==> src/rtl/vigna_bus_pkg.sv <==
// ---------------------------------------------------------------------------
// vigna_bus_pkg
// Shared definitions for the vigna bus fabric blocks:
//   bus_state_t   - transaction FSM state encoding (IDLE, S1, S2, RESP)
//   BUS_ERR_DATA  - read data returned to the master on a slave timeout
//   hits_region() - address region decode helper (masked compare)
// ---------------------------------------------------------------------------
package vigna_bus_pkg;

    typedef enum logic [1:0] {
        ST_IDLE = 2'd0,
        ST_S1   = 2'd1,
        ST_S2   = 2'd2,
        ST_RESP = 2'd3
    } bus_state_t;

    localparam logic [31:0] BUS_ERR_DATA = 32'hDEAD_BEEF;

    function automatic logic hits_region(input logic [31:0] addr,
                                         input logic [31:0] base,
                                         input logic [31:0] mask);
        return (addr & mask) == base;
    endfunction

endpackage

==> src/rtl/bus_timeout_ctr.sv <==
// ---------------------------------------------------------------------------
// bus_timeout_ctr
// Counts consecutive cycles a slave has left a request unanswered.
// Only instantiated when BUS1TO2_TIMEOUT_EN is defined.
// Ports:
//   clk      - clock, rising edge
//   resetn   - synchronous, active-low reset (counter -> 0)
//   clear    - restart the count from zero
//   enable   - count this cycle (slave wait cycle without ready)
//   expired  - this enabled cycle is the TIMEOUT_CYCLES-th unanswered one
// ---------------------------------------------------------------------------
module bus_timeout_ctr #(
    parameter int unsigned TIMEOUT_CYCLES = 256
) (
    input  logic clk,
    input  logic resetn,
    input  logic clear,
    input  logic enable,
    output logic expired
);

    localparam logic [15:0] LAST_CNT = 16'(TIMEOUT_CYCLES - 1);

    logic [15:0] cnt;

    always_ff @(posedge clk) begin
        if (!resetn || clear) begin
            cnt <= '0;
        end else if (enable) begin
            cnt <= cnt + 16'd1;
        end
    end

    // Flag the limit one cycle early (combinationally) so the FSM leaves
    // the wait state exactly TIMEOUT_CYCLES cycles after entering it.
    assign expired = enable && (cnt == LAST_CNT);

endmodule

==> src/rtl/bus1to2.sv <==
// ---------------------------------------------------------------------------
// bus1to2
// One-master to two-slave bus splitter. A request is latched in IDLE,
// routed to slave 2 when (m_addr & S2_MASK) == S2_BASE, otherwise to
// slave 1, held until the slave answers, and returned to the master as a
// single-cycle m_ready pulse.
//
// Optional feature (macro BUS1TO2_TIMEOUT_EN): abort a slave wait after
// TIMEOUT_CYCLES cycles, returning BUS_ERR_DATA with m_err=1. Without the
// macro the block waits indefinitely and m_err is tied low.
//
// Ports:
//   clk, resetn                      - clock / synchronous active-low reset
//   m_valid, m_addr, m_wdata, m_wstrb- master request (sampled in IDLE only)
//   m_ready, m_rdata, m_err          - master response (registered)
//   sN_valid, sN_addr, sN_wdata,
//   sN_wstrb                         - slave N request (zero when not selected)
//   sN_ready, sN_rdata               - slave N response
// ---------------------------------------------------------------------------
module bus1to2
    import vigna_bus_pkg::*;
#(
    parameter logic [31:0] S2_BASE        = 32'h1000_0000,
    parameter logic [31:0] S2_MASK        = 32'hF000_0000,
    parameter int unsigned TIMEOUT_CYCLES = 256
) (
    input  logic        clk,
    input  logic        resetn,

    input  logic        m_valid,
    output logic        m_ready,
    input  logic [31:0] m_addr,
    output logic [31:0] m_rdata,
    input  logic [31:0] m_wdata,
    input  logic [3:0]  m_wstrb,
    output logic        m_err,

    output logic        s1_valid,
    input  logic        s1_ready,
    output logic [31:0] s1_addr,
    input  logic [31:0] s1_rdata,
    output logic [31:0] s1_wdata,
    output logic [3:0]  s1_wstrb,

    output logic        s2_valid,
    input  logic        s2_ready,
    output logic [31:0] s2_addr,
    input  logic [31:0] s2_rdata,
    output logic [31:0] s2_wdata,
    output logic [3:0]  s2_wstrb
);

    if (TIMEOUT_CYCLES < 2 || TIMEOUT_CYCLES > 65535) begin : g_bad_timeout
        $error("bus1to2: TIMEOUT_CYCLES must be in 2..65535");
    end

    bus_state_t  state;
    logic [31:0] addr_q;
    logic [31:0] wdata_q;
    logic [3:0]  wstrb_q;
    logic [31:0] rdata_q;
    logic        m_ready_q;
    logic        s1_valid_q;
    logic        s2_valid_q;

    logic        s_ready;
    logic [31:0] s_rdata;
    logic        tmo;

    // Response from whichever slave the current state is talking to.
    assign s_ready = (state == ST_S1 && s1_ready) || (state == ST_S2 && s2_ready);
    assign s_rdata = (state == ST_S2) ? s2_rdata : s1_rdata;

`ifdef BUS1TO2_TIMEOUT_EN
    logic m_err_q;

    // Held clear while idle, so every S1/S2 visit starts counting from zero.
    bus_timeout_ctr #(
        .TIMEOUT_CYCLES(TIMEOUT_CYCLES)
    ) u_timeout_ctr (
        .clk     (clk),
        .resetn  (resetn),
        .clear   (state == ST_IDLE),
        .enable  ((state == ST_S1 || state == ST_S2) && !s_ready),
        .expired (tmo)
    );

    // tmo can only fire in a wait state, so m_err_q is high exactly in
    // the RESP cycle that follows a timeout.
    always_ff @(posedge clk) begin
        if (!resetn) begin
            m_err_q <= 1'b0;
        end else begin
            m_err_q <= tmo;
        end
    end

    assign m_err = m_err_q;
`else
    assign tmo   = 1'b0;
    assign m_err = 1'b0;
`endif

    always_ff @(posedge clk) begin
        if (!resetn) begin
            state      <= ST_IDLE;
            addr_q     <= '0;
            wdata_q    <= '0;
            wstrb_q    <= '0;
            rdata_q    <= '0;
            m_ready_q  <= 1'b0;
            s1_valid_q <= 1'b0;
            s2_valid_q <= 1'b0;
        end else begin
            case (state)
                ST_IDLE: begin
                    m_ready_q <= 1'b0;
                    if (m_valid) begin
                        addr_q  <= m_addr;
                        wdata_q <= m_wdata;
                        wstrb_q <= m_wstrb;
                        if (hits_region(m_addr, S2_BASE, S2_MASK)) begin
                            state      <= ST_S2;
                            s2_valid_q <= 1'b1;
                        end else begin
                            state      <= ST_S1;
                            s1_valid_q <= 1'b1;
                        end
                    end
                end

                ST_S1, ST_S2: begin
                    // A ready in the same cycle as expiry wins over the timeout.
                    if (s_ready) begin
                        rdata_q    <= (wstrb_q != 4'b0) ? 32'h0 : s_rdata;
                        s1_valid_q <= 1'b0;
                        s2_valid_q <= 1'b0;
                        m_ready_q  <= 1'b1;
                        state      <= ST_RESP;
                    end else if (tmo) begin
                        rdata_q    <= BUS_ERR_DATA;
                        s1_valid_q <= 1'b0;
                        s2_valid_q <= 1'b0;
                        m_ready_q  <= 1'b1;
                        state      <= ST_RESP;
                    end
                end

                ST_RESP: begin
                    m_ready_q <= 1'b0;
                    state     <= ST_IDLE;
                end

                default: begin
                    state <= ST_IDLE;
                end
            endcase
        end
    end

    assign m_ready  = m_ready_q;
    assign m_rdata  = rdata_q;

    assign s1_valid = s1_valid_q;
    assign s1_addr  = s1_valid_q ? addr_q  : 32'h0;
    assign s1_wdata = s1_valid_q ? wdata_q : 32'h0;
    assign s1_wstrb = s1_valid_q ? wstrb_q : 4'h0;

    assign s2_valid = s2_valid_q;
    assign s2_addr  = s2_valid_q ? addr_q  : 32'h0;
    assign s2_wdata = s2_valid_q ? wdata_q : 32'h0;
    assign s2_wstrb = s2_valid_q ? wstrb_q : 4'h0;

endmodule

==> config.mk <==
export PLATFORM = ihp-sg13g2
export DESIGN_NAME = bus1to2
export DESIGN_NICKNAME = d
export VERILOG_FILES = /design/src/rtl/vigna_bus_pkg.sv /design/src/rtl/bus_timeout_ctr.sv /design/src/rtl/bus1to2.sv
export SDC_FILE = /design/constraint.sdc
export NUM_CORES = 1
export LEC_CHECK = 0
export ABC_CLOCK_PERIOD_IN_PS = 1800
export BUFFER_PORTS_ARGS = -buffer_cell sg13g2_buf_2
export CORE_MARGIN = 18
export CORE_UTILIZATION = 53
export DETAILED_ROUTE_END_ITERATION = 10
export GPL_TIMING_DRIVEN = 0
export HOLD_SLACK_MARGIN = 0.08
export PLACE_DENSITY = 0.89
export SKIP_LAST_GASP = 1
export SLEW_MARGIN = 20
export SYNTH_ARGS = -nofsm -noshare
export SYNTH_HDL_FRONTEND = slang
export SYNTH_SLANG_ARGS = --single-unit
==> constraint.sdc <==
create_clock -name clk -period 1.8 [get_ports clk]
set_input_delay 0.09 -clock clk [delete_from_list [all_inputs] [get_ports clk]]
set_output_delay 0.09 -clock clk [all_outputs]
set_load 0.05 [all_outputs]
# After elaboration in Yosys (flattened, before gate mapping)
# Cells that the tools add are included.
# word_totals
in_bits,137
regBits,105
elab_cells,51
# op_classes
n_eq_ne,8
muxes,22
n_reduce_logical,13
# ops
operator,count
2-to-1 mux 32 bit,7
2-to-1 mux 4 bit,2
"inequality test 2 bit, second input constant",4
AND reduction 4 bit,2
2-to-1 mux 1 bit,6
2-to-1 mux 2 bit,3
one-hot mux 1 bit (2 select lines),3
one-hot mux 2 bit (3 select lines),1
AND reduction 2 bit,3
"equality test 2 bit, second input constant",2
"equality test 4 x 1 -> 1 bit, second input constant",1
nonzero test 4 bit,1
OR reduction 2 bit,2
"equality test 2 x 1 -> 1 bit, second input constant",1
logical AND 1 bit,2
zero test 2 bit,1
nonzero test 2 bit,1
logical OR 1 bit,1

# Longest topological paths before layout
# Gate-level depths: netlist (run 1).
# depth
depth_word,5
mapped_depth,8
ltp_nobuf,4

# Worst setup path before layout (run 1)
# No wires, ideal clock.
# synth_timing
kind,register to output
startpoint,register s2_valid_q (netlist: s2_valid)
endpoint,output port s2_wdata[10]
stages_incl_launch_ff,5
t_arrival_ps,1009
path_buffers,3
path_slack_ps,701
t_required_ps,1710
path_cell_list,dfrbpq_1 > buf_1 > buf_1 > buf_1 > and2_1
# synth_via
elab_chain_cells,1
# synth_lines
item,line_no,rtl
from (decl),bus1to2.sv:64,logic s2_valid_q;
from (signal assigned),bus1to2.sv:113,s2_valid_q <= 1'b0;
from (signal assigned),bus1to2.sv:124,s2_valid_q <= 1'b1;
from (signal assigned),bus1to2.sv:137,s2_valid_q <= 1'b0;
2-to-1 mux 32 bit,bus1to2.sv:171,assign s2_wdata = s2_valid_q ? wdata_q : 32'h0;
to (decl),bus1to2.sv:49,"output logic [31:0] s2_wdata,"
# No other way between the ends.

# Worst setup path after layout (run 1)
# layout_timing
startpoint,register state[0]
endpoint,register wdata_q[10]
# layout_via
elab_chain_cells,2
# layout_lines
item,line_no,rtl
from (decl),bus1to2.sv:57,bus_state_t state;
from (signal assigned),bus1to2.sv:106,state <= ST_IDLE;
from (signal assigned),bus1to2.sv:123,state <= ST_S2;
from (signal assigned),bus1to2.sv:126,state <= ST_S1;
zero test 2 bit,bus1to2.sv:115,case (state)
AND reduction 2 bit (no source line),-,
to (signal assigned),bus1to2.sv:120,wdata_q <= m_wdata;
to (decl),bus1to2.sv:59,logic [31:0] wdata_q;
# No other way between the ends.
# A chain may end at the register's enable or synchronous reset.

==> metrics.txt, run 1 <==
fin crit period 1.73 ns; post-synth design cell area about 11,000 um2; predominant post-synthesis flop cell dfrbpq_1; antenna-violating nets left 0; final worst slack between 0.06 and 0.07 ns; P_sw between 1.5 and 2 mW; synth cell count leaders and2_1, dfrbpq_1, mux2_1; startpoint types flip-flop; synth unique cells 25; critical path capture point type flip-flop; Layout area overhead 59.4%; Tapcells 0; CP Cell Sequence buf_8 > buf_1 > nor2_2 > nand2_2 > buf_4 > buf_16 > buf_2 > buf_16 > buf_1 > mux2_1 > and2_1; top-area cell type share of the netlist area 48.3%; RSZ-0062 raised after global routing no; worst skew pair latency 0.30 ns; clk slew on worst S/H paths about 0.030 ns; Max clock buf depth 2; via count approximately 6,600; post-CTS setup buffers 0; P_leak 363 nW; final hold vios 0; Synth Warn # 1; failing checks max-fanout violations; CP Max Fanout 8; Achievable Freq 576 MHz; # DRC 0; switch share 22.1%; CTS root buffer buf_8; Place WS -0.0647 ns; Avg Cell Area, Syn 17.8 um2; CP Class flip-flop to flip-flop; Final HPWL DP ~25,000 um; num rows 37; pin count of the biggest net entering global routing 17; First-pass DRT Iterations 5; Final Cycle Share a little over nine tenths; DIE AREA 31,600 um2; core area 19,700 um2; grt total ovfl 0; Final Max Slew Viols 0; pwr/cell area 410 nW/um2; vias per std cell 5.60; Setup-failing EPs final 0; maxcap violations 0; I/O Pins slightly above 300; initial detailed-routing violation count about 520; Critical-path top delay cell mux2_1; worst hold path startpoint m_valid; R2R Setup Slk around 0.065 ns; port bufs 306; Final Net Count roughly 1,300; worst reg2reg path startpoint state[0]; vias in the first global route about 6,600; slowest stage delay, CP 0.24 ns; WHS Path Cells 3; final core occ a little under nine tenths; Chip Height 178 um; initial antenna violation count 0; Cells after Synth between 500 and 600; Tot GR Track Use 15.3%; max-fanout violation count 1; worst hold path type primary input to flip-flop; leading cell type by number of instances after synthesis and2_1; cell-internal power around 5.4 mW; FF-to-FF path depth 11; CTS tree done; CP required just under 2 ns; combinational share of power a little over a fifth; sequential share of the synthesized area 48.3%; clk sink count around 110; Clk network pwr share 29.2%; Slew @ Worst Pin between 0.2 and 0.3 ns; FF+latch count, synth 105; die width ~180 um; status finished, violations left; Slew HR around nine tenths; maximum vdd drop between 9 and 10 mV; synth top area cells dfrbpq_1, and2_1, mux2_1; routed len/inst 31.4 um; first-pass GRT wire length about 53,000 um; CP arrival 1.92 ns; crit path from state[0]; Seq pwr share roughly half; Final Skew ~0.0055 ns; final wirelength 37,100 um; proportion of layout cells with a drive suffix above 1 30.1%; Initial Utilization between 50% and 60%; # diodes 0; Final GP Congestion 0.602; leading area contributor after synthesis dfrbpq_1; TritonCTS Buffers 17; H-tree lvl count 4
## final timing paths
kind | to
worst min register to register | m_rdata[16]
worst max register to register | wdata_q[10]
worst max-delay path | wdata_q[10]
worst min-delay path | state[0]
## critical path, delay by kind of cell, from the launching register on
kind / cells / cell delay, ns
buffers and inverters: 7 / 0.95
flip-flops: 1 / 0.18
AND/OR/NAND/NOR: 3 / 0.25
multiplexers: 1 / 0.24
## through the flow
step	hold slack [ns]	instances	total power, mW	instance area, um2	TNS [ns]
after floorplan	0.189	702	4.30	11400	0
after global placement	0.279	1008	4.63	14200	0
after detailed placement	0.287	1054	4.71	14500	-0.520
after CTS	0.0800	1179	6.88	17000	0
after global routing	0.0803	1180	7.15	17000	0
final	0.0892	1180	6.96	17000	0
## power groups by stage
stage	registers, mW	logic, mW	clock network (mW)
6_report	3.47	1.45	2.03
5_1_grt	3.48	1.53	2.14
4_1_cts	3.46	1.39	2.03
3_5_place_dp	3.49	1.23	0
3_3_place_gp	3.48	1.15	0
2_1_floorplan	3.55	0.757	0
## state kept, by name (all words and copies together) (netlist names)
name,flops
m_rdata,32
wdata_q,32
wstrb_q,4
addr_q,32
s1_valid,1
m_ready,1
s2_valid,1
state,2
## layer usage
metal   vias to the layer above  GRT usage (%)  routed length (um)
Metal1                     3112              -                   -
Metal2                     3079           40.0               18700
Metal3                      406           21.6               15300
Metal4                       16           2.14                3020
Metal5                        -              0                  49
## repair_timing
action | CTS | global route
hold endpoints to repair | 84 | 1
setup endpoints to repair | 12 | 25
hold buffers | 101 | 1
gates resized for setup | 1 | 4
gates cloned | 0 | 0
## cells in the final DEF (no fill, tap or decap)
cell type / instances
a21oi_1: 7
a221oi_1: 1
and2_1: 201
buf_1: 71
buf_16: 19
buf_2: 318
buf_4: 6
buf_8: 10
dfrbpq_1: 105
dlygate4sd3_1: 102
inv_1: 12
mux2_1: 97
nand2_1: 38
nand2_2: 1
nand2b_1: 1
nand3_1: 38
nand3b_1: 1
nor2_1: 2
nor2_2: 1
nor4_1: 4
o21ai_1: 36
or2_1: 1
or4_1: 1
tiehi: 105
tielo: 1
xor2_1: 1
## kinds of logic (layout without fill, tap and decap cells)
kind of cell           after synthesis  after routing  share of synthesized area, %
AO/OA/AOI/OAI                       44             44                          3.80
other                                2            106                         0.136
multiplexers                        97             97                          16.5
XOR/XNOR                             1              1                         0.136
AND/OR/NAND/NOR                    289            289                          24.1
flip-flops                         105            105                          48.3
buffers and inverters               60            538                          6.98
## cell type report
cell class | count | area (um2)
Clock inverter | 7 | 38.1
Fill cell | 590 | 2760
Clock buffer | 17 | 749
Timing Repair Buffer | 454 | 4780
Inverter | 5 | 27.2
Sequential cell | 105 | 5140
Multi-Input combinational cell | 431 | 4750
Buffer | 55 | 717
Tie cell | 106 | 769
Note: power is estimated with default switching activity, not from simulation.
==> run 2: changes to the inputs <==
--- a/config.mk
+++ b/config.mk
@@ -5,14 +5,15 @@
 export SDC_FILE = /design/constraint.sdc
 export NUM_CORES = 1
 export LEC_CHECK = 0
+export ABC_AREA = 1
 export ABC_CLOCK_PERIOD_IN_PS = 1800
 export BUFFER_PORTS_ARGS = -buffer_cell sg13g2_buf_2
 export CORE_MARGIN = 18
-export CORE_UTILIZATION = 53
+export CORE_UTILIZATION = 54
 export DETAILED_ROUTE_END_ITERATION = 10
 export GPL_TIMING_DRIVEN = 0
 export HOLD_SLACK_MARGIN = 0.08
-export PLACE_DENSITY = 0.89
+export PLACE_DENSITY = 0.88
 export SKIP_LAST_GASP = 1
 export SLEW_MARGIN = 20
 export SYNTH_ARGS = -nofsm -noshare
==> run 2 against run 1 <==
The flow still finishes with violations (max-fanout violations). Global-route usage is 1.6 points higher. Clock skew is 0.0027 ns higher. Highest routed layer unchanged. Total power is 61% higher.
==> metrics.txt, run 2 <==
status finished, violations left; failing checks max-fanout violations; worst hold path type primary input to flip-flop; commonest cells after routing, fill and taps aside buf_2, nand2_1, inv_1; startpoint types flip-flop; pwr/cell area between 600 and 700 nW/um2; I/O Pins ~300; synth top area cells dfrbpq_1, nand2_1, inv_1; Final HPWL DP approximately 26,000 um; worst skew pair latency approximately 0.3 ns; most common library cell in the layout ignoring fill and taps buf_2; Setup-failing EPs final 0; final worst slack between 0.1 and 0.15 ns; First-pass DRT Iterations 5; Achievable Freq ~600 MHz; maxcap violations 0; Tot GR Track Use between 10% and 20%; proportion of layout cells with a drive suffix above 1 around 28%; clk sink count roughly 110; Layout area overhead 58.1%; post-synth design cell area around 12,000 um2; antenna-violating nets left 0; via count ~8,400; Fill cells approximately 620; Slew @ Worst Pin just over 0.3 ns; Cells after Synth 880; CP Max Fanout 8; # diodes 0; port bufs just over 300; synth unique cells 22; Hold EP m_rdata[5]; max-fanout violation count 1; RR Endpoint wdata_q[14]; RSZ-0062 raised after global routing no; core area 21,000 um2; final hold vios 0; die width about 180 um; post-CTS setup buffers 0; grt total ovfl 0; CP required 1.71 ns; Final Net Count roughly 1,600; Finished Layout Cells ~1,500; R2R Setup Slk between 0.2 and 0.25 ns; num rows 38; WHS Path Cells 5; Pwr Total between 10 and 15 mW; leading cell type by number of instances after synthesis nand2_1; dpl cells around 1,300; # DRC 0; clk slew on worst S/H paths roughly 0.03 ns; Synth Warn # 1; Final Cycle Share slightly above 90%; first-pass GRT wire length about 63,000 um; Slew HR 87.7%; Final GP Congestion a little under 0.6; sequential share of the synthesized area between 40% and 50%; CP Class flip-flop to output pin; Avg Cell Area, Syn between 10 and 15 um2; DIE AREA 33,400 um2; worst hold path startpoint s2_rdata[5]; fin crit period 1.66 ns; FF-to-FF path depth 9; Max clock buf depth 2; CTS root buffer buf_8; Final Skew between 0.008 and 0.009 ns; critical path capture point type output pin; Hold Slack roughly 0.098 ns; predominant post-synthesis flop cell dfrbpq_1; Place WS -0.122 ns; Tapcells 0; routed len/inst about 29 um; FF+latch count, synth ~110; leading area contributor after synthesis dfrbpq_1; Final Max Slew Viols 0; worst reg2reg path startpoint state[0]; CP arrival ~1.6 ns; final wirelength between 40,000 and 50,000 um; TritonCTS Buffers 17; top-area cell type share of the netlist area ~44%; initial antenna violation count 0; synth cell count leaders nand2_1, inv_1, dfrbpq_1; maximum vdd drop between 10 and 15 mV; CTS tree done; H-tree lvl count 4; initial detailed-routing violation count roughly 770; pin count of the biggest net entering global routing 17; vias per std cell 5.64; vias in the first global route between 8,000 and 9,000; Initial Utilization a little under three fifths; Chip Height between 150 and 200 um; P_leak ~370 nW
run 2: metal layers:
layer / vias to the layer above / routed length [um] / track usage, %
Metal1: 3811 / - / -
Metal2: 3886 / 20900 / 45.2
Metal3: 703 / 16300 / 22.1
Metal4: 16 / 5480 / 3.70
Metal5: - / 104 / 0
run 2: worst max path at each step:
| stage | depth (start not counted) | slack, ns | end | from |
|---|---|---|---|---|
| after floorplan | 5 | 0.79 | s1_wdata[17] | s1_valid |
| after global placement | 6 | 0.76 | s1_wstrb[0] | s1_valid |
| after detailed placement | 9 | -0.12 | addr_q[29] | state[0] |
| after CTS | 9 | 0.05 | addr_q[29] | state[0] |
| after global routing | 8 | 0.02 | s1_wstrb[2] | s1_valid |
| final | 8 | 0.14 | s1_wstrb[2] | s1_valid |
run 2: timing repair:
| action | CTS | global route |
|---|---|---|
| endpoints found under the setup margin | 33 | 42 |
| hold buffers | 124 | 0 |
| gates resized for setup | 2 | 3 |
| hold endpoints to repair | 100 | 0 |
run 2: kinds of logic after synthesis:
| kind of cell | synth area share [%] |
|---|---|
| flip-flops | 44.3 |
| AND/OR/NAND/NOR | 21.1 |
| other | 0.125 |
| AO/OA/AOI/OAI | 15.3 |
| buffers and inverters | 19.2 |
run 2: cell type report:
| class | count | area (um2) | share of cell area (%) |
|---|---|---|---|
| Sequential cell | 105 | 5140 | 28.0 |
| Clock inverter | 7 | 38.1 | 0.207 |
| Timing Repair Buffer | 485 | 5210 | 28.4 |
| Clock buffer | 17 | 749 | 4.08 |
| Inverter | 214 | 1190 | 6.46 |
| Multi-Input combinational cell | 498 | 4230 | 23.0 |
| Buffer | 61 | 1040 | 5.67 |
| Tie cell | 106 | 769 | 4.19 |
run 2: worst max-delay path, cell delays in order (launching register included):
cell and delay (ns):
dfrbpq_1 0.18, buf_1 0.17, buf_2 0.15, buf_2 0.14, buf_2 0.13, buf_2 0.15, nand2_1 0.11, inv_1 0.08
buf_2 0.17
run 2: metrics by stage:
step	utilization, %	cell area, um2	TNS [ns]
CTS	87.3	18400	0
global route	87.4	18400	0
detailed placement	73.9	15500	-2.49
finish	87.4	18400	0
global placement	72.0	15100	0
floorplan	-	12400	0
run 2: report_power, final:
group	total (mW)	switching [mW]	internal, mW
Clock	2.08	0.734	1.34
Sequential	4.26	0.321	3.94
Combinational	4.86	3.01	1.84
==> run 3: changes to the inputs <==
--- a/config.mk
+++ b/config.mk
@@ -7,13 +7,13 @@
 export LEC_CHECK = 0
 export ABC_AREA = 1
 export ABC_CLOCK_PERIOD_IN_PS = 1800
-export BUFFER_PORTS_ARGS = -buffer_cell sg13g2_buf_2
-export CORE_MARGIN = 18
-export CORE_UTILIZATION = 54
+export CORE_MARGIN = 24
+export CORE_UTILIZATION = 66
 export DETAILED_ROUTE_END_ITERATION = 10
+export DONT_BUFFER_PORTS = 1
 export GPL_TIMING_DRIVEN = 0
 export HOLD_SLACK_MARGIN = 0.08
-export PLACE_DENSITY = 0.88
+export PLACE_DENSITY = 0.85
 export SKIP_LAST_GASP = 1
 export SLEW_MARGIN = 20
 export SYNTH_ARGS = -nofsm -noshare
==> run 3 against run 2 <==
The flow still finishes with violations (max-fanout violations). Total power shrank 9.9%. Routed wire length shrank 8.1%. Worst setup slack lost 0.11 ns.
==> metrics.txt, run 3 (synthesis gave the netlist of run 2 again) <==
max-fanout violation count 1; cell-internal power approximately 6.3 mW; first-pass GRT wire length approximately 57,000 um; initial detailed-routing violation count 777; fin crit period approximately 1.8 ns; routed len/inst 32.4 um; H-tree lvl count 4; wire length on Metal4 around 4200 um; maximum vdd drop slightly below 7 mV; most common library cell in the layout ignoring fill and taps nand2_1; commonest cells after routing, fill and taps aside nand2_1, inv_1, dlygate4sd3_1; Final Skew approximately 0.005 ns; # DRC 0; num rows 34; core area roughly 17,000 um2; CP arrival approximately 2.0 ns; P_leak roughly 250 nW; antenna-violating nets left 0; proportion of layout cells with a drive suffix above 1 approximately a tenth; RSZ-0062 raised after global routing yes; # diodes 0; CTS root buffer buf_4; CTS tree done; grt total ovfl 0; final wirelength between 30,000 and 40,000 um; TritonCTS Buffers 17; final hold vios 0; Seq pwr share between 40 and 50%; CP required between 2 and 2.5 ns; CP Max Fanout 8; startpoint types flip-flop; Sequential Area around 5000 um2; Initial Utilization ~68%; Tot GR Track Use roughly 16%; maxcap violations 0; pin count of the biggest net entering global routing 17; Chip Height roughly 180 um; Max clock buf depth 2; final core occ slightly above 90%; Achievable Freq 567 MHz; vias in the first global route ~7,000; worst hold path type primary input to flip-flop; I/O Pins roughly 310; combinational share of power 42.9%; DIE AREA around 33,000 um2; via count ~7,500; CP Class flip-flop to flip-flop; Final Cycle Share between 90 and 100%; First-pass DRT Iterations 6; Clk network pwr share roughly 13%; pwr/cell area 641 nW/um2; failing checks max-fanout violations; Slew HR 85.6%; Final GP Congestion ~0.62; Fill cells between 400 and 500; Setup-failing EPs final 0; critical path capture point type flip-flop; switch share between 30% and 40%; Final HPWL DP around 25,000 um; status finished, violations left; footprint of the multi-input gates between 4000 and 5000 um2; Pwr Total approximately 10 mW; Layout area overhead 35.3%; die width roughly 180 um; worst skew pair latency between 0.3 and 0.4 ns; Final Net Count 1,347; fin area ~16,000 um2; Slew @ Worst Pin approximately 0.36 ns; wl on Metal2 around 20,000 um; Tapcells 0; DR WL Metal3 around 15,000 um; Placed Area 12,800 um2; P_sw ~3.8 mW; clk sink count 105; Final Max Slew Viols 0; vias per std cell between 6 and 7; clk slew on worst S/H paths ~0.040 ns; initial antenna violation count 0; port bufs 0
==> run 3: changes by cell type in the layout (fill, tap and decap cells not counted), sizes merged <==
cell,before,now
dlygate4sd3,124,151
buf,439,134
==> run 3: path summary, 6_finish.rpt <==
check	start	endpoint	slack (ns)	cells past startpoint
worst max-delay path	state[0]	addr_q[2]	0.03	9
worst min-delay path	m_valid	addr_q[1]	0.11	5
worst min register to register	addr_q[11]	addr_q[11]	0.31	2
worst max register to register	state[0]	addr_q[2]	0.03	9
==> run 3: stage by stage <==
stage | hold slack (ns) | worst slack (ns) | std cells | setup TNS (ns)
after floorplan | 0.226 | 0.788 | 984 | 0
after global placement | 0.231 | 0.491 | 984 | 0
after detailed placement | 0.235 | -0.0954 | 1039 | -1.62
after CTS | 0.0833 | 0.0173 | 1214 | 0
after global routing | 0.113 | -0.0131 | 1215 | -0.0247
final | 0.106 | 0.0350 | 1215 | 0
==> run 3: final cells by class <==
class / instances / share of cell area, %
Tie cell: 106 / 4.89
Multi-Input combinational cell: 498 / 26.9
Sequential cell: 105 / 32.8
Buffer: 61 / 6.65
Clock buffer: 17 / 2.49
Clock inverter: 7 / 0.242
Inverter: 214 / 7.70
Timing Repair Buffer: 207 / 18.3
==> run 3: power groups by stage <==
| stage | clock network, mW | logic (mW) | registers [mW] |
|---|---|---|---|
| 2_1_floorplan | 0 | 2.79 | 4.35 |
| 3_3_place_gp | 0 | 3.27 | 4.46 |
| 3_5_place_dp | 0 | 3.55 | 4.48 |
| 4_1_cts | 1.27 | 4.05 | 4.45 |
| 5_1_grt | 1.35 | 4.58 | 4.52 |
| 6_report | 1.28 | 4.33 | 4.48 |
==> run 3: worst max-delay path: stages, from the launching register on <==
cell and delay [ns]:
dfrbpq_1 0.25, nor2_2 0.10, nand2_2 0.07, buf_8 0.09, buf_8 0.07, buf_2 0.12
o21ai_1 0.09, dlygate4sd3_1 0.40, a21oi_1 0.05, dlygate4sd3_1 0.41
==> run 3: repair_timing <==
| action | 4_1_cts | 5_1_grt |
|---|---|---|
| gates resized for setup | 14 | 9 |
| hold endpoints to repair | 104 | 0 |
| endpoints found under the setup margin | 48 | 40 |
| setup buffers | 0 | 1 |
| hold buffers | 151 | 0 |
| pin swaps | 0 | 1 |
==> run 3: metal layers <==
metal,part of all wire [%],track usage (%),vias up
Metal2,51,43.2,3540
Metal3,39,20.7,656
Metal4,11,1.29,6
Metal1,-,-,3264
Metal5,0.043,0,-
